===== src/rtl/mpeg_pixel_out_if.sv =====
// Decoder pixel/sync bundle into the output stage, plus the video and diagnostic
// signals it drives back out toward the core.
interface mpeg_pixel_out_if #(
  parameter int DW    = 8,
  parameter int CNT_W = 12
);
  logic [1:0]       mode_req;
  logic [7:0]       in_r, in_g, in_b, in_y;
  logic             pixel_en, h_sync, v_sync, err_clr;
  logic [DW-1:0]    r, g, b;
  logic             de, hs, vs;
  logic [1:0]       mode_act;
  logic [CNT_W-1:0] x_pos, y_pos, last_len;
  logic             line_err;
  logic [15:0]      frame_cnt;

  modport master (
    output mode_req, in_r, in_g, in_b, in_y, pixel_en, h_sync, v_sync, err_clr,
    input  r, g, b, de, hs, vs, mode_act, x_pos, y_pos, last_len, line_err, frame_cnt
  );

  modport slave (
    input  mode_req, in_r, in_g, in_b, in_y, pixel_en, h_sync, v_sync, err_clr,
    output r, g, b, de, hs, vs, mode_act, x_pos, y_pos, last_len, line_err, frame_cnt
  );
endinterface


===== src/rtl/mpeg_pixel_out.sv =====
// Two-stage pixel output stage: register decoder pixels/syncs, pick the colour source,
// widen or narrow to DW, and keep raster/line-length diagnostics for underrun hunting.

module mpeg_pixel_out_lane #(
  parameter int DW = 8
) (
  input  logic [7:0]    c_i,
  output logic [DW-1:0] c_o
);
  // Widening repeats the top bits so full-scale stays full-scale.
  generate
    if (DW == 8) begin : g_pass
      assign c_o = c_i;
    end else if (DW > 8) begin : g_wide
      assign c_o = {c_i, c_i[7 -: (DW-8)]};
    end else begin : g_narrow
      assign c_o = c_i[7 -: DW];
    end
  endgenerate
endmodule

module mpeg_pixel_out #(
  parameter int          DW         = 8,
  parameter int          H_ACTIVE   = 720,
  parameter int          CNT_W      = 12,
  parameter logic [23:0] BORDER_RGB = 24'h444444,
  parameter logic [23:0] SYNC_RGB   = 24'hFF00FF
) (
  input  logic       dot_clk,
  input  logic       RESET_N,
  mpeg_pixel_out_if.slave pix
);
  localparam int               NCH     = 3;
  localparam logic [CNT_W-1:0] H_ACT_C = CNT_W'(H_ACTIVE);
  localparam logic [CNT_W-1:0] BW_C    = CNT_W'(H_ACTIVE / 8);
  localparam logic [CNT_W-1:0] X_MAX   = '1;

  // stage 1
  logic [7:0]       r1_q, g1_q, b1_q, y1_q;
  logic             pe1_q, hs1_q, vs1_q;
  logic [2:0]       bar1_q;
  logic [CNT_W-1:0] xi1_q;

  // raster / diagnostic state
  logic [CNT_W-1:0] x_cnt_q, x_cnt_d;
  logic [CNT_W-1:0] y_cnt_q, y_cnt_d;
  logic [CNT_W-1:0] bar_pix_q, bar_pix_d;
  logic [2:0]       bar_idx_q, bar_idx_d;
  logic [CNT_W-1:0] last_len_q, last_len_d;
  logic             line_err_q, line_err_d;
  logic [15:0]      frame_q, frame_d;
  logic [1:0]       mode_q, mode_d;

  // stage 2
  logic [DW-1:0]    r_q, g_q, b_q;
  logic             de_q, hs_q, vs_q;
  logic [CNT_W-1:0] x_pos_q;

  logic hs_rise, vs_rise, line_set;
  logic [NCH-1:0][7:0]    sel_c;
  logic [NCH-1:0][DW-1:0] cvt_c;
  logic [23:0]            bar_rgb;

  assign hs_rise = pix.h_sync & ~hs1_q;
  assign vs_rise = pix.v_sync & ~vs1_q;

  // Line close reads the pre-clear count; a frame start then overrides the y step.
  always_comb begin
    x_cnt_d    = x_cnt_q;
    y_cnt_d    = y_cnt_q;
    bar_pix_d  = bar_pix_q;
    bar_idx_d  = bar_idx_q;
    last_len_d = last_len_q;
    line_err_d = line_err_q;
    frame_d    = frame_q;
    mode_d     = mode_q;
    line_set   = 1'b0;
    if (hs_rise) begin
      x_cnt_d   = '0;
      bar_pix_d = '0;
      bar_idx_d = '0;
      if (x_cnt_q != '0) begin
        last_len_d = x_cnt_q;
        line_set   = (x_cnt_q != H_ACT_C);
        y_cnt_d    = y_cnt_q + 1'b1;
      end
    end else if (pix.pixel_en) begin
      if (x_cnt_q != X_MAX) x_cnt_d = x_cnt_q + 1'b1;
      if (bar_pix_q == BW_C - 1'b1) begin
        bar_pix_d = '0;
        if (bar_idx_q != 3'd7) bar_idx_d = bar_idx_q + 3'd1;
      end else begin
        bar_pix_d = bar_pix_q + 1'b1;
      end
    end
    if (vs_rise) begin
      y_cnt_d = '0;
      frame_d = frame_q + 16'd1;
      mode_d  = pix.mode_req;
    end
    if (line_set)         line_err_d = 1'b1;
    else if (pix.err_clr) line_err_d = 1'b0;
  end

  always_ff @(posedge dot_clk or negedge RESET_N) begin
    if (!RESET_N) begin
      r1_q       <= '0;
      g1_q       <= '0;
      b1_q       <= '0;
      y1_q       <= '0;
      pe1_q      <= 1'b0;
      hs1_q      <= 1'b0;
      vs1_q      <= 1'b0;
      bar1_q     <= '0;
      xi1_q      <= '0;
      x_cnt_q    <= '0;
      y_cnt_q    <= '0;
      bar_pix_q  <= '0;
      bar_idx_q  <= '0;
      last_len_q <= '0;
      line_err_q <= 1'b0;
      frame_q    <= '0;
      mode_q     <= '0;
    end else begin
      r1_q       <= pix.in_r;
      g1_q       <= pix.in_g;
      b1_q       <= pix.in_b;
      y1_q       <= pix.in_y;
      pe1_q      <= pix.pixel_en;
      hs1_q      <= pix.h_sync;
      vs1_q      <= pix.v_sync;
      bar1_q     <= hs_rise ? 3'd0 : bar_idx_q;
      xi1_q      <= hs_rise ? '0 : x_cnt_q;
      x_cnt_q    <= x_cnt_d;
      y_cnt_q    <= y_cnt_d;
      bar_pix_q  <= bar_pix_d;
      bar_idx_q  <= bar_idx_d;
      last_len_q <= last_len_d;
      line_err_q <= line_err_d;
      frame_q    <= frame_d;
      mode_q     <= mode_d;
    end
  end

  // Bar k: red off for k[1], green off for k[2], blue off for k[0].
  assign bar_rgb = {{8{~bar1_q[1]}}, {8{~bar1_q[2]}}, {8{~bar1_q[0]}}};

  always_comb begin
    sel_c = {r1_q, g1_q, b1_q};
    if (mode_q == 2'd3 && (hs1_q || vs1_q)) begin
      sel_c = SYNC_RGB;
    end else if (!pe1_q) begin
      sel_c = BORDER_RGB;
    end else begin
      case (mode_q)
        2'd1:    sel_c = {y1_q, y1_q, y1_q};
        2'd2:    sel_c = bar_rgb;
        default: sel_c = {r1_q, g1_q, b1_q};
      endcase
    end
`ifndef SYNTHESIS
    // Make undriven decoder data impossible to miss on screen.
    if (pe1_q && $isunknown({r1_q, g1_q, b1_q})) sel_c = 24'hFF0000;
`endif
  end

  for (genvar i = 0; i < NCH; i++) begin : g_lane
    mpeg_pixel_out_lane #(.DW(DW)) u_lane (
      .c_i (sel_c[i]),
      .c_o (cvt_c[i])
    );
  end

  always_ff @(posedge dot_clk or negedge RESET_N) begin
    if (!RESET_N) begin
      r_q     <= '0;
      g_q     <= '0;
      b_q     <= '0;
      de_q    <= 1'b0;
      hs_q    <= 1'b0;
      vs_q    <= 1'b0;
      x_pos_q <= '0;
    end else begin
      r_q     <= cvt_c[2];
      g_q     <= cvt_c[1];
      b_q     <= cvt_c[0];
      de_q    <= pe1_q;
      hs_q    <= hs1_q;
      vs_q    <= vs1_q;
      x_pos_q <= xi1_q;
    end
  end

  assign pix.r         = r_q;
  assign pix.g         = g_q;
  assign pix.b         = b_q;
  assign pix.de        = de_q;
  assign pix.hs        = hs_q;
  assign pix.vs        = vs_q;
  assign pix.mode_act  = mode_q;
  assign pix.x_pos     = x_pos_q;
  assign pix.y_pos     = y_cnt_q;
  assign pix.last_len  = last_len_q;
  assign pix.line_err  = line_err_q;
  assign pix.frame_cnt = frame_q;
endmodule


===== src/flat_wrapper.sv =====
// flat-port wrapper written by rule: the top's interface ports become plain ports
module mpeg_pixel_out_flat 
#(
  parameter int          DW         = 8,
  parameter int          H_ACTIVE   = 720,
  parameter int          CNT_W      = 12,
  parameter logic [23:0] BORDER_RGB = 24'h444444,
  parameter logic [23:0] SYNC_RGB   = 24'hFF00FF
)
  (dot_clk, RESET_N, pix_mode_req, pix_in_r, pix_in_g, pix_in_b, pix_in_y, pix_pixel_en, pix_h_sync, pix_v_sync, pix_err_clr, pix_r, pix_g, pix_b, pix_de, pix_hs, pix_vs, pix_mode_act, pix_x_pos, pix_y_pos, pix_last_len, pix_line_err, pix_frame_cnt);
  mpeg_pixel_out_if #(.DW(DW), .CNT_W(CNT_W)) pix_i ();
  input  logic dot_clk;
  input  logic RESET_N;
  input wire logic [$bits(pix_i.mode_req)-1:0] pix_mode_req;
  input wire logic [$bits(pix_i.in_r)-1:0] pix_in_r;
  input wire logic [$bits(pix_i.in_g)-1:0] pix_in_g;
  input wire logic [$bits(pix_i.in_b)-1:0] pix_in_b;
  input wire logic [$bits(pix_i.in_y)-1:0] pix_in_y;
  input wire logic [$bits(pix_i.pixel_en)-1:0] pix_pixel_en;
  input wire logic [$bits(pix_i.h_sync)-1:0] pix_h_sync;
  input wire logic [$bits(pix_i.v_sync)-1:0] pix_v_sync;
  input wire logic [$bits(pix_i.err_clr)-1:0] pix_err_clr;
  output wire logic [$bits(pix_i.r)-1:0] pix_r;
  output wire logic [$bits(pix_i.g)-1:0] pix_g;
  output wire logic [$bits(pix_i.b)-1:0] pix_b;
  output wire logic [$bits(pix_i.de)-1:0] pix_de;
  output wire logic [$bits(pix_i.hs)-1:0] pix_hs;
  output wire logic [$bits(pix_i.vs)-1:0] pix_vs;
  output wire logic [$bits(pix_i.mode_act)-1:0] pix_mode_act;
  output wire logic [$bits(pix_i.x_pos)-1:0] pix_x_pos;
  output wire logic [$bits(pix_i.y_pos)-1:0] pix_y_pos;
  output wire logic [$bits(pix_i.last_len)-1:0] pix_last_len;
  output wire logic [$bits(pix_i.line_err)-1:0] pix_line_err;
  output wire logic [$bits(pix_i.frame_cnt)-1:0] pix_frame_cnt;
  assign pix_i.mode_req = pix_mode_req;
  assign pix_i.in_r = pix_in_r;
  assign pix_i.in_g = pix_in_g;
  assign pix_i.in_b = pix_in_b;
  assign pix_i.in_y = pix_in_y;
  assign pix_i.pixel_en = pix_pixel_en;
  assign pix_i.h_sync = pix_h_sync;
  assign pix_i.v_sync = pix_v_sync;
  assign pix_i.err_clr = pix_err_clr;
  assign pix_r = pix_i.r;
  assign pix_g = pix_i.g;
  assign pix_b = pix_i.b;
  assign pix_de = pix_i.de;
  assign pix_hs = pix_i.hs;
  assign pix_vs = pix_i.vs;
  assign pix_mode_act = pix_i.mode_act;
  assign pix_x_pos = pix_i.x_pos;
  assign pix_y_pos = pix_i.y_pos;
  assign pix_last_len = pix_i.last_len;
  assign pix_line_err = pix_i.line_err;
  assign pix_frame_cnt = pix_i.frame_cnt;
  mpeg_pixel_out #(.DW(DW), .H_ACTIVE(H_ACTIVE), .CNT_W(CNT_W), .BORDER_RGB(BORDER_RGB), .SYNC_RGB(SYNC_RGB)) u_core (.dot_clk(dot_clk), .RESET_N(RESET_N), .pix(pix_i));
endmodule

===== config.mk =====
export PLATFORM = ihp-sg13g2
export DESIGN_NAME = mpeg_pixel_out_flat
export DESIGN_NICKNAME = d
export VERILOG_FILES = /design/src/rtl/mpeg_pixel_out_if.sv /design/src/rtl/mpeg_pixel_out.sv /design/src/flat_wrapper.sv
export SDC_FILE = /design/constraint.sdc
export NUM_CORES = 1
export LEC_CHECK = 0
export BUFFER_PORTS_ARGS = -buffer_cell sg13g2_buf_2
export CAP_MARGIN = 30
export CORE_UTILIZATION = 60
export CTS_CLUSTER_DIAMETER = 30
export CTS_CLUSTER_SIZE = 8
export DETAILED_ROUTE_END_ITERATION = 6
export HOLD_SLACK_MARGIN = 0.06
export PLACE_DENSITY = 0.88
export SLEW_MARGIN = 0
export SYNTH_ARGS = -nofsm -noshare
export SYNTH_HDL_FRONTEND = slang
export SYNTH_SLANG_ARGS = --single-unit

===== constraint.sdc =====
create_clock -name dot_clk -period 2.37 [get_ports dot_clk]
set_input_delay 0.1185 -clock dot_clk [delete_from_list [all_inputs] [get_ports dot_clk]]
set_output_delay 0.1185 -clock dot_clk [all_outputs]
set_load 0.01 [all_outputs]

Word-level counts from Yosys, hierarchy flattened
Index checks and enable logic that the tools add are counted.
Storage, ports and cells
  word-level logic and storage cells: 79
  input port bits: 40
  bits in registers: 159
  output and inout bits: 82
Cells by class
  $add $sub $neg: 5
  eq/ne operators: 7
  bitwise gates (word level): 7
  reduce and logical (&&, ||, !) cells: 14
  multiplexer cells: 22
Operators with widths (count)
  $mux W12: 10
  $mux W24: 2
  $pmux W24 S2: 1
  $add A12 B1 Y12 const B: 3
  $add A16 B1 Y16 const B: 1
  $mux W3: 5
  $reduce_bool A2 Y1: 7
  $eq A12 B7 Y1 const B: 1
  $ne A12 B10 Y1 const B: 1
  $ne A12 B12 Y1 const B: 1
  $reduce_bool A12 Y1: 1
  $reduce_and A2 Y1: 3
  $not A1 Y1: 5
  $eq A2 B2 Y1 const B: 2
  $mux W1: 4
  $add A3 B1 Y3 const B: 1
  $ne A3 B3 Y1 const B: 1
  $reduce_and A3 Y1: 1
  $and A1 B1 Y1: 2
  $eq A2 B1 Y1 const B: 1
  $logic_and A1 B1 Y1: 1
  $logic_or A1 B1 Y1: 1

Longest topological paths before layout
Gate-level depths: netlist of run 1.
  word-level depth: 5
  depth in mapped cells: 6
  depth with buffers taken out: 4

Cells and area by module
From an unflattened synthesis of run 1, not the netlist that was laid out.
Second synthesis, totals
  cells, all modules: 580
  area total of the unflattened synthesis: 12146.8 µm²
Modules (own cells, without submodules)
  mpeg_pixel_out: cells each 556, area an instance 11972.6 µm², instances 1, sequential area each 7789.2 µm²
  mpeg_pixel_out_lane: cells each 8, area an instance 58.1 µm², instances 3, sequential area each 0.0 µm²

Worst setup path after synthesis of run 1
OpenSTA, ideal clock, no wires.
  path type: register -> register
  start: register u_core.frame_q[2] (netlist: u_core.pix.frame_cnt[2])
  end: register u_core.frame_q[15] (netlist: u_core.pix.frame_cnt[15])
  path buffers: 1
  stages on the path, launching flop included: 6
  arrival time: 0.929 ns
  setup time: 0.124 ns
  required time: 2.246 ns
  period minus slack after synthesis: 1.053 ns
  slack: 1.317 ns
  cell sequence: dfrbpq_1 and4_1 nand4_1 buf_2 nor4_1 xor2_1
Between the ends
  cells in the longest elaborated chain, start to end: 1
RTL lines
  start, declared: line mpeg_pixel_out.sv:51  | logic [15:0] frame_q, frame_d;
  start signal, assigned: line mpeg_pixel_out.sv:140  | frame_q <= frame_d;
  $add A16 B1 Y16: line mpeg_pixel_out.sv:98  | frame_d = frame_q + 16'd1;
Every way passes these cells.
A chain may end at the register's enable or synchronous reset.

Worst setup path in the final report of run 1
  start: register u_core.x_cnt_q[10]
  end: register u_core.last_len_q[4] (netlist: u_core.pix.last_len[4])
Between the ends
  cells in the longest elaborated chain, start to end: 2
RTL lines
  start, declared: line mpeg_pixel_out.sv:45  | logic [CNT_W-1:0] x_cnt_q, x_cnt_d;
  start signal, assigned: line mpeg_pixel_out.sv:134  | x_cnt_q <= x_cnt_d;
  $reduce_bool A12 Y1: line mpeg_pixel_out.sv:82  | if (x_cnt_q != '0) begin
  $reduce_and A2 Y1 (no line)
  end signal, assigned: line mpeg_pixel_out.sv:138  | last_len_q <= last_len_d;
  end, declared: line mpeg_pixel_out.sv:49  | logic [CNT_W-1:0] last_len_q, last_len_d;
Every way passes these cells.

==> results of run 1 <==
## stage by stage
step	util	power (mW)	hold slack, ns
global route	0.773	7.70	0.177
detailed placement	0.665	4.58	0.184
floorplan	-	4.32	0.151
CTS	0.773	7.48	0.174
finish	0.773	7.50	0.184
global placement	0.665	4.55	0.185
## per-layer routing
layer	GRT usage	share of wire	vias up
Metal1	-	-	2563
Metal3	0.137	0.37	222
Metal2	0.309	0.58	2511
Metal4	0.00390	0.052	4
Metal5	0	0.00048	-
## cell usage in the layout, fill, tap and decap left out, drive strengths merged
cell type	n
nor4	10
a22oi	16
a21oi	48
dfrbpq	159
dlygate4sd3	38
o21ai	16
or3	2
a221oi	5
or4	3
nand3b	4
mux2	23
nor2b	46
or2	4
xnor2	11
xor2	12
nor2	32
nand2	14
nand3	25
and2	12
buf	229
nand4	15
and4	5
a21o	20
and3	5
inv	19
nor3	19
nand2b	2
## cell type report
class | count | area, sq um | area share
Sequential cell | 159 | 7790 | 0.509
Multi-Input combinational cell | 349 | 3760 | 0.246
Timing Repair Buffer | 218 | 2150 | 0.140
Clock buffer | 49 | 1500 | 0.0983
Inverter | 18 | 98.0 | 0.00640
Clock inverter | 1 | 5.44 | 0.000356
## cell families (layout without fill, tap and decap cells)
logic type,Yosys count,count (layout),synth area share
simple gates,198,198,0.158
flops,159,159,0.645
compound gates,105,105,0.0908
buf+inv,59,286,0.0437
xor+xnor,23,23,0.0276
mux,23,23,0.0346
## registers in the layout, indices dropped and copies added (netlist names), 12 cells and up
| name | cells |
|---|---|
| u_core.xi1_q | 12 |
| u_core.pix.last_len | 12 |
| u_core.bar_pix_q | 12 |
| u_core.pix.frame_cnt | 16 |
| u_core.x_cnt_q | 12 |
| u_core.pix.x_pos | 12 |
| u_core.pix.y_pos | 12 |
## power by group through the flow
| stage | clock network (mW) | registers, mW | logic (mW) |
|---|---|---|---|
| after detailed placement | 0 | 4.01 | 0.565 |
| final | 2.89 | 3.99 | 0.622 |
| after floorplan | 0 | 4.02 | 0.299 |
| after global placement | 0 | 4.00 | 0.548 |
| after global routing | 3.02 | 4.01 | 0.673 |
| after CTS | 2.88 | 3.99 | 0.614 |
## timing repair
item | CTS | global route
hold buffers | 38 | 0
endpoints found under the setup margin | 0 | 0
endpoints found under the hold margin | 41 | 0
## path summary, 6_finish.rpt
| kind | from | to | slack (ns) | cells past startpoint |
|---|---|---|---|---|
| setup / recovery | u_core.x_cnt_q[10] | u_core.pix.last_len[4] | 0.84 | 5 |
| max in group asynchronous | RESET_N | u_core.pix.frame_cnt[14] | 1.63 | 4 |
| hold reg to reg | u_core.xi1_q[3] | u_core.pix.x_pos[3] | 0.19 | 0 |
| hold / removal | RESET_N | u_core.x_cnt_q[1] | 0.18 | 2 |
| min in group dot_clk | u_core.xi1_q[3] | u_core.pix.x_pos[3] | 0.19 | 0 |
| setup reg to reg | u_core.x_cnt_q[10] | u_core.pix.last_len[4] | 0.84 | 5 |
==> qor_table.md, run 1 <==
| Item | Reported | Unit |
|:---|:---|:---|
| Minimum clock period | 1.53 | ns |
| Metal3 routed WL | 9.08 | mm |
| Worst rel slew slack | 0.853 | - |
| Most instantiated cells after synthesis | dfrbpq_1 (159), a21oi_1 (45), nor2b_1 (45) | - |
| Initial antenna violation count | 0 | - |
| Leak Pwr | 434 | nW |
| Pwr/cell area | 490 | nW/um^2 |
| RSZ-0062 raised after global routing | no | - |
| Total congestion overflow after global routing | 0 | - |
| Actual transition at the worst max-transition pin | 0.370 | ns |
| Number of antenna-violating nets in the routed design | 0 | - |
| Switching pwr | 1.33 | mW |
| Wire length of the first global-routing pass | 38.4 | mm |
| Growth of design area from synthesis to finish | 26.7 | % |
| Final Skew | 0.0131 | ns |
| Number of pins exceeding their max-slew limit in the final report | 0 | - |
| Maximum vdd ir drop | 0.00348 | V |
| Final count of negative-setup-slack endpoints | 0 | - |
| Cell chosen for the clock root | buf_8 | - |
| Buffering stage count on the worst path with inverters included | 1 | - |
| Sort of element at the end of the critical path | flip-flop | - |
| Post-layout net count | 835 | - |
| Number of nets produced by synthesis | 607 | - |
| Starting density of the core | 0.610 | - |
| Data arrival time at the worst-slack endpoint | 1.77 | ns |
| Switching part of the total | 0.177 | - |
| Number of clock sinks seen by CTS | 159 | - |
| Post-CTS Repair Setup Buffers | 0 | - |
| Post-CTS clock slew at the launch and capture registers of the worst setup and hold paths | 0.03 | ns |
| Violated checks | max-fanout violations | - |
| Largest net degree at the start of global routing | 17 | - |
| Dominant cells by area after synthesis | dfrbpq_1 (65%), mux2_1 (3.5%), a21oi_1 (3.4%) | - |
| HPWL after DPL | 16.5 | mm |
| Startpoint Class | flip-flop | - |
| CTS Buffer Depth | 3 | - |
| Detail-routed via count per cell | 6.68 | - |
| DRC violations left | 0 | - |
| Number of H-tree levels | 5 | - |
| Placed Area | 13200 | sq um |
| Number of hold-slack violations in the final timing report | 0 | - |
| Final setup slack of the worst path | 0.839 | ns |
| Primary FF master, synth | dfrbpq_1 | - |
| Height of the chip | 177 | um |
| Clock latency reported for the late side of the worst-skew pair | 0.37 | ns |
| Slowest Stage Delay on Critical Path | 0.29 | ns |
| Outcome | finished, violations left | - |
| Overall Global Routing Usage | 0.108 | - |
| Initial detailed-routing violation count | 386 | - |
| Layout cell share with drive strength beyond 1 | 0.230 | - |
| Wire per inst | 31.2 | um |
| Clock buffer count from CTS | 49 | - |
| Internal power | 6.18 | mW |
| Routability-driven placement congestion ratio | 0.463 | - |
| Comb power frac | 0.083 | - |
| Total routed wirelength | 24.8 | mm |
| Top cell type by total area after synthesis | dfrbpq_1 | - |
| Diode insertion count for antenna repair | 0 | - |
| Post-route insts no fill | 794 | - |
| Wl on Metal2 | 14.4 | mm |
| Sequential Power Share | 0.532 | - |
| I/O Pins | 122 | - |
| Row cnt | 37 | - |
| Upper clock frequency limit | 653 | MHz |
| Chain of cells forming the critical path | nor4_2 -> nand3_1 -> nand2_2 -> buf_1 -> mux2_1 | - |
| Cells resized by post-CTS repair | 0 | - |
| Share of Yosys cell area claimed by the top area cell type | 0.645 | - |
| Class of the tightest hold or removal check | input pin to async pin | - |
| Design Area, Final | 15300 | sq um |
| Post-synthesis instance area | 12100 | sq um |
| Final sum of negative setup slack | 0 | ns |
| Avg Cell Area, Syn | 21.3 | sq um |
| Register bit count reported by yosys | 159 | - |
| WP data required | 2.61 | ns |
| Worst path slowest cell | nand3_1 | - |
| CP Class | flip-flop to flip-flop | - |
| Clock tree from TritonCTS | done | - |
| Cell family with most CP delay | simple AND/OR/NAND/NOR gates | - |
| Final-layout fill cell count | 659 | - |
| Core Box Area | 19800 | sq um |
| Final clock period utilization by the worst path | 0.646 | - |
| DR WL Metal4 | 1.28 | mm |
| Synthesized instance count | 567 | - |
| Post-place setup slack | 0.926 | ns |
| Overall die area | 31300 | sq um |
| Vias in the first global route | 5270 | - |
| Sequential-to-total area share from yosys stat | 0.645 | - |
| Yosys Warn Count | 1 | - |
| Most repeated cell in the gate-level netlist after synthesis | dfrbpq_1 | - |
| Number of max-cap violations | 0 | - |
| Die W | 177 | um |
| Distinct cell type count of the synthesized netlist | 35 | - |
| Number of max-fanout violations in the final report | 1 | - |
| Number of instances in the placed design | 706 | - |
| 1st-pass router iterations | 5 | - |
| Count of vias placed by the detailed router | 5300 | - |
| Tap cell count | 0 | - |
| Clk pwr share | 0.385 | - |
| Count of port buffers added during placement | 121 | - |
| Largest driver fanout on the critical path | 8 | - |
Power figures use the tool's default switching activity.
==> inputs of run 2 (changes only) <==
ABC_AREA = 1   (was default)
CORE_UTILIZATION = 54   (was 60)
PLACE_DENSITY = 0.81   (was 0.88)
clock period = 1.55 ns   (was 2.37 ns; I/O delays follow)
==> qor_table.md, run 2 <==
| Item | Reported | Unit |
|:---|:---|:---|
| Number of max-cap violations | 0 | - |
| Maximum vdd ir drop | 0.00790 | V |
| Worst path slowest cell | dfrbpq_1 | - |
| Overall die area | 31600 | sq um |
| Largest driver fanout on the critical path | 7 | - |
| Number of hold-slack violations in the final timing report | 0 | - |
| Number of instances in the placed design | 710 | - |
| Number of pins exceeding their max-slew limit in the final report | 0 | - |
| Primary FF master, synth | dfrbpq_1 | - |
| Violated checks | max-fanout violations | - |
| 1st-pass router iterations | 4 | - |
| Minimum setup slack among reg-to-reg paths | 0.06 | ns |
| Final count of negative-setup-slack endpoints | 0 | - |
| Number of nets produced by synthesis | 586 | - |
| Number of flip-flops in the largest register | 16 | - |
| Count of port buffers added during placement | 121 | - |
| Height of the chip | 178 | um |
| Growth of design area from synthesis to finish | 33.7 | % |
| Share of Yosys cell area claimed by the top area cell type | 0.708 | - |
| Total congestion overflow after global routing | 0 | - |
| Most repeated cell in the gate-level netlist after synthesis | dfrbpq_1 | - |
| Tap cell count | 0 | - |
| Yosys Warn Count | 1 | - |
| Most frequent cells in the layout | dfrbpq_1 (159), buf_2 (125), nand2_1 (72) | - |
| Chain of cells forming the critical path | nand3_1 -> nor2_2 -> nand2_2 -> nor2_2 -> nand2_2 -> nor2_2 -> nand2_2 -> nor3_2 -> nand2_2 -> nand2_2 -> buf_8 -> nand2_1 -> nand2_1 | - |
| Number of max-fanout violations in the final report | 1 | - |
| Overall Global Routing Usage | 0.0965 | - |
| Clock tree from TritonCTS | done | - |
| Critical path's most frequent cell | nand2_2 | - |
| Distinct cell type count of the synthesized netlist | 23 | - |
| Final worst hold slack | 0.174 | ns |
| Post-place setup slack | -0.0109 | ns |
| Detail-routed via count per cell | 6.05 | - |
| DRC violations left | 0 | - |
| Avg Cell Area, Syn | 20.1 | sq um |
| Layout cell share with drive strength beyond 1 | 0.249 | - |
| Total power draw | 11.5 | mW |
| Register bit count reported by yosys | 159 | - |
| WP data required | 1.79 | ns |
| Diode insertion count for antenna repair | 0 | - |
| Clk pwr share | 0.383 | - |
| Count of vias placed by the detailed router | 4867 | - |
| Buffering stage count on the worst path with inverters included | 1 | - |
| Number of antenna-violating nets in the routed design | 0 | - |
| Clock latency reported for the late side of the worst-skew pair | 0.37 | ns |
| Synthesized instance count | 546 | - |
| Switching pwr | 2.05 | mW |
| Switching part of the total | 0.178 | - |
| Post-route insts no fill | 804 | - |
| Number of clock sinks seen by CTS | 159 | - |
| Starting density of the core | 0.554 | - |
| Clock buffer count from CTS | 49 | - |
| DR WL Metal4 | 1.02 | mm |
| Final Skew | 0.00732 | ns |
| Dominant cells by area after synthesis | dfrbpq_1 (71%), nand2_1 (5.2%), nor2_1 (4.9%) | - |
| Row cnt | 37 | - |
| Cell chosen for the clock root | buf_8 | - |
| Most instantiated cells after synthesis | dfrbpq_1 (159), nand2_1 (79), nor2_1 (74) | - |
| Final setup slack of the worst path | 0.0627 | ns |
| Pwr/cell area | 784 | nW/um^2 |
| Sequential-to-total area share from yosys stat | 0.708 | - |
| Data arrival time at the worst-slack endpoint | 1.73 | ns |
| Vias in the first global route | 4843 | - |
| Largest net degree at the start of global routing | 17 | - |
| Slowest Stage Delay on Critical Path | 0.22 | ns |
| Final clock period utilization by the worst path | 0.960 | - |
| Startpoint Class | flip-flop | - |
| Actual transition at the worst max-transition pin | 0.311 | ns |
| Wire per inst | 27.7 | um |
| Routability-driven placement congestion ratio | 0.478 | - |
| I/O Pins | 122 | - |
| Total routed wirelength | 22.3 | mm |
| HPWL after DPL | 14.6 | mm |
| Initial detailed-routing violation count | 355 | - |
| Wire length of the first global-routing pass | 34.3 | mm |
| Post-layout net count | 845 | - |
| Post-synthesis instance area | 11000 | sq um |
| Leak Pwr | 455 | nW |
| Core Box Area | 19900 | sq um |
| Cell family with most CP delay | simple AND/OR/NAND/NOR gates | - |
| Comb power frac | 0.081 | - |
| Metal3 routed WL | 8.09 | mm |
| CTS Buffer Depth | 3 | - |
| Sequential Power Share | 0.536 | - |
| Upper clock frequency limit | 672 | MHz |
| Minimum clock period | 1.49 | ns |
| Class of the tightest hold or removal check | input pin to flip-flop | - |
| Internal power | 9.48 | mW |
| Wl on Metal2 | 13.1 | mm |
| Die W | 178 | um |
| Most common cell after layout, fill and taps aside | dfrbpq_1 | - |
| CP Class | flip-flop to flip-flop | - |
| Top cell type by total area after synthesis | dfrbpq_1 | - |
| Worst rel slew slack | 0.876 | - |
| Number of H-tree levels | 5 | - |
| Initial antenna violation count | 0 | - |
| Sort of element at the end of the critical path | flip-flop | - |
| Post-CTS clock slew at the launch and capture registers of the worst setup and hold paths | 0.03 | ns |
| Outcome | finished, violations left | - |
run 2: final cells by class:
type	count	area (sq um)
Fill cell	771	5160
Inverter	53	294
Multi-Input combinational cell	323	2910
Clock buffer	49	1500
Timing Repair Buffer	219	2210
Clock inverter	1	5.44
Sequential cell	159	7790
run 2: through the flow:
stage,setup TNS (ns),cell area [sq um],util
2_1_floorplan,0,11000,-
3_3_place_gp,0,12400,0.626
3_5_place_dp,-0.0144,12400,0.626
4_1_cts,0,14600,0.735
5_1_grt,-0.00422,14700,0.740
6_report,0,14700,0.740
run 2: power groups by stage:
stage                     registers, mW  logic [mW]  clock network [mW]
after global routing               6.21        1.03                4.64
final                              6.19       0.931                4.41
after CTS                          6.18       0.911                4.42
after global placement             6.20       0.809                   0
after floorplan                    6.24       0.347                   0
after detailed placement           6.21       0.830                   0
run 2: worst paths after layout:
| path | start | depth (start not counted) | to |
|---|---|---|---|
| max | u_core.x_cnt_q[0] | 13 | u_core.x_cnt_q[5] |
| min | pix_in_b[7] | 2 | u_core.b1_q[7] |
| max reg2reg | u_core.x_cnt_q[0] | 13 | u_core.x_cnt_q[5] |
| min reg2reg | u_core.xi1_q[6] | 0 | u_core.pix.x_pos[6] |
| max in group asynchronous | RESET_N | 5 | u_core.r1_q[7] |
| min in group asynchronous | RESET_N | 3 | u_core.bar_pix_q[6] |
run 2: cell families after synthesis:
group | share of synthesized area
AND/OR/NAND/NOR | 0.170
flip-flops | 0.708
AO/OA/AOI/OAI | 0.0703
buffers and inverters | 0.0340
XOR/XNOR | 0.0172
run 2: metal layers:
| metal | global-route usage | up-vias | share of wire |
|---|---|---|---|
| Metal1 | - | 2439 | - |
| Metal2 | 0.274 | 2275 | 0.59 |
| Metal3 | 0.126 | 149 | 0.36 |
| Metal4 | 0.00315 | 4 | 0.046 |
| Metal5 | 0 | - | 0.0020 |
run 2: timing repair:
item                       4_1_cts  5_1_grt
setup buffers                    1        4
setup endpoints to repair        9       27
hold endpoints to repair        45        0
pin swaps                        0        5
hold buffers                    39        0
resized for setup                2       15
==> inputs of run 3 (changes only) <==
==> constraint.sdc (replaced) <==
create_clock -name dot_clk -period 1.55 [get_ports dot_clk]
set_input_delay 0.155 -clock dot_clk [delete_from_list [all_inputs] [get_ports dot_clk]]
set_output_delay 0.155 -clock dot_clk [all_outputs]
set_load 0.01 [all_outputs]
==> qor_table.md, run 3 (same netlist as run 2, synthesis figures left out) <==
| Item | Reported | Unit |
|:---|:---|:---|
| Largest net degree at the start of global routing | 17 | - |
| Wire per inst | 28.1 | um |
| Tap cell count | 0 | - |
| Buffering stage count on the worst path with inverters included | 1 | - |
| Violated checks | max-fanout violations | - |
| CTS Buffer Depth | 3 | - |
| I/O Pins | 122 | - |
| Min-delay src | u_core.xi1_q[3] | - |
| Final sum of negative setup slack | 0 | ns |
| Outcome | finished, violations left | - |
| Die W | 178 | um |
| DRC violations left | 0 | - |
| Number of clock sinks seen by CTS | 159 | - |
| Upper clock frequency limit | 674 | MHz |
| Clock buffer count from CTS | 49 | - |
| Final core utilization | 0.741 | - |
| Slowest Stage Delay on Critical Path | 0.22 | ns |
| Layout cell share with drive strength beyond 1 | 0.244 | - |
| Worst rel slew slack | 0.877 | - |
| Largest driver fanout on the critical path | 8 | - |
| Detail-routed via count per cell | 6.04 | - |
| Overall die area | 31600 | sq um |
| Pwr/cell area | 785 | nW/um^2 |
| Clock latency reported for the late side of the worst-skew pair | 0.37 | ns |
| Total congestion overflow after global routing | 0 | - |
| Number of antenna-violating nets in the routed design | 0 | - |
| Chain of cells forming the critical path | nand3_1 -> nor2_2 -> nand2_2 -> nor2_1 -> nand2_1 -> nor2_2 -> nand2_2 -> nor3_2 -> buf_1 -> a21oi_2 -> nand2_1 -> nand2_1 | - |
| Number of H-tree levels | 5 | - |
| Post-layout net count | 848 | - |
| Starting density of the core | 0.554 | - |
| Most frequent cells in the layout | dfrbpq_1 (159), buf_2 (126), nand2_1 (74) | - |
| Row cnt | 37 | - |
| Count of vias placed by the detailed router | 4874 | - |
| Critical path's most frequent cell | nand2_1 | - |
| Overall Global Routing Usage | 0.0973 | - |
| Most common cell after layout, fill and taps aside | dfrbpq_1 | - |
| Minimum setup slack among reg-to-reg paths | 0.07 | ns |
| Height of the chip | 178 | um |
| CP Class | flip-flop to flip-flop | - |
| Number of max-cap violations | 0 | - |
| Critical register-to-register path endpoint | u_core.x_cnt_q[4] | - |
| Total power draw | 11.6 | mW |
| Post-CTS clock slew at the launch and capture registers of the worst setup and hold paths | 0.03 | ns |
| Class of the tightest hold or removal check | flip-flop to flip-flop | - |
| Final Skew | 0.00869 | ns |
| Wire length of the first global-routing pass | 34.7 | mm |
| WP data required | 1.79 | ns |
| Reg2reg start | u_core.x_cnt_q[0] | - |
| HPWL after DPL | 15.1 | mm |
| Cell chosen for the clock root | buf_8 | - |
| Final count of negative-setup-slack endpoints | 0 | - |
| Maximum vdd ir drop | 0.00893 | V |
| Total routed wirelength | 22.7 | mm |
| Routability-driven placement congestion ratio | 0.481 | - |
| Number of hold-slack violations in the final timing report | 0 | - |
| Growth of design area from synthesis to finish | 33.8 | % |
| Final clock period utilization by the worst path | 0.957 | - |
| Minimum clock period | 1.48 | ns |
| 1st-pass router iterations | 4 | - |
| Data arrival time at the worst-slack endpoint | 1.72 | ns |
| Capture endpoint of the worst hold path | u_core.pix.x_pos[3] | - |
| Initial detailed-routing violation count | 366 | - |
| Sort of element at the end of the critical path | flip-flop | - |
| Worst Reg-to-Reg Cells | 12 | - |
| Number of max-fanout violations in the final report | 1 | - |
| Cell family with most CP delay | simple AND/OR/NAND/NOR gates | - |
| Worst path slowest cell | dfrbpq_1 | - |
| Core Box Area | 19900 | sq um |
| Vias in the first global route | 4840 | - |
| Leak Pwr | 457 | nW |
| Actual transition at the worst max-transition pin | 0.308 | ns |
| Number of flip-flops in the largest register | 16 | - |
| Startpoint Class | flip-flop | - |
| Count of port buffers added during placement | 121 | - |
| Number of pins exceeding their max-slew limit in the final report | 0 | - |
| Diode insertion count for antenna repair | 0 | - |
| Clock tree from TritonCTS | done | - |
| Initial antenna violation count | 0 | - |
| Hold path cells | 0 | - |
run 3: cell count changes in the layout (fill, tap and decap cells not counted), sizes merged:
cell / before / now
buf: 229 / 232
run 3: cell type report:
| class | count | area [sq um] |
|---|---|---|
| clock buffer | 49 | 1500 |
| clock inverter | 1 | 5.44 |
| fill | 767 | 5160 |
| inverter | 53 | 294 |
| multi-input combinational | 323 | 2900 |
| sequential | 159 | 7790 |
| timing repair buffer | 222 | 2230 |
run 3: how the worst max path moves through the flow:
stage                                       start                        to  cells past startpoint  slack, ns
after CTS                     u_core.bar_pix_q[0]      u_core.bar_pix_q[11]                     13       0.02
after floorplan           u_core.pix.frame_cnt[0]  u_core.pix.frame_cnt[15]                      8       0.09
final                           u_core.x_cnt_q[0]         u_core.x_cnt_q[4]                     12       0.07
after detailed placement      u_core.bar_pix_q[0]      u_core.bar_pix_q[11]                     13      -0.02
after global routing            u_core.x_cnt_q[0]         u_core.x_cnt_q[4]                     12      -0.06
after global placement          u_core.x_cnt_q[0]         u_core.x_cnt_q[6]                     13       0.10
run 3: what timing repair did:
action | in CTS | in global routing
setup endpoints to repair | 2 | 25
pin swaps | 1 | 6
hold buffers | 39 | 0
setup buffers | 1 | 7
resized for setup | 2 | 13
endpoints found under the hold margin | 42 | 0
run 3: routing by layer:
layer | wire length, um | share of wire | vias to the layer above | GRT usage
Metal3 | 8300 | 0.37 | 121 | 0.126
Metal5 | 0 | 0 | - | 0
Metal4 | 905 | 0.040 | 0 | 0.00315
Metal1 | - | - | 2452 | -
Metal2 | 13500 | 0.59 | 2301 | 0.278
run 3: power by group:
group	internal, mW	switching (mW)
Combinational	0.403	0.534
Sequential	6.02	0.163
Clock	3.06	1.37
run 3: stage by stage:
stage	worst slack (ns)	hold WS, ns	instance area (sq um)	cells
2_1_floorplan	0.0948	0.184	11000	546
3_3_place_gp	0.101	0.184	12400	710
3_5_place_dp	-0.0165	0.184	12400	710
4_1_cts	0.0219	0.186	14600	800
5_1_grt	-0.0638	0.187	14700	807
6_report	0.0672	0.190	14700	807
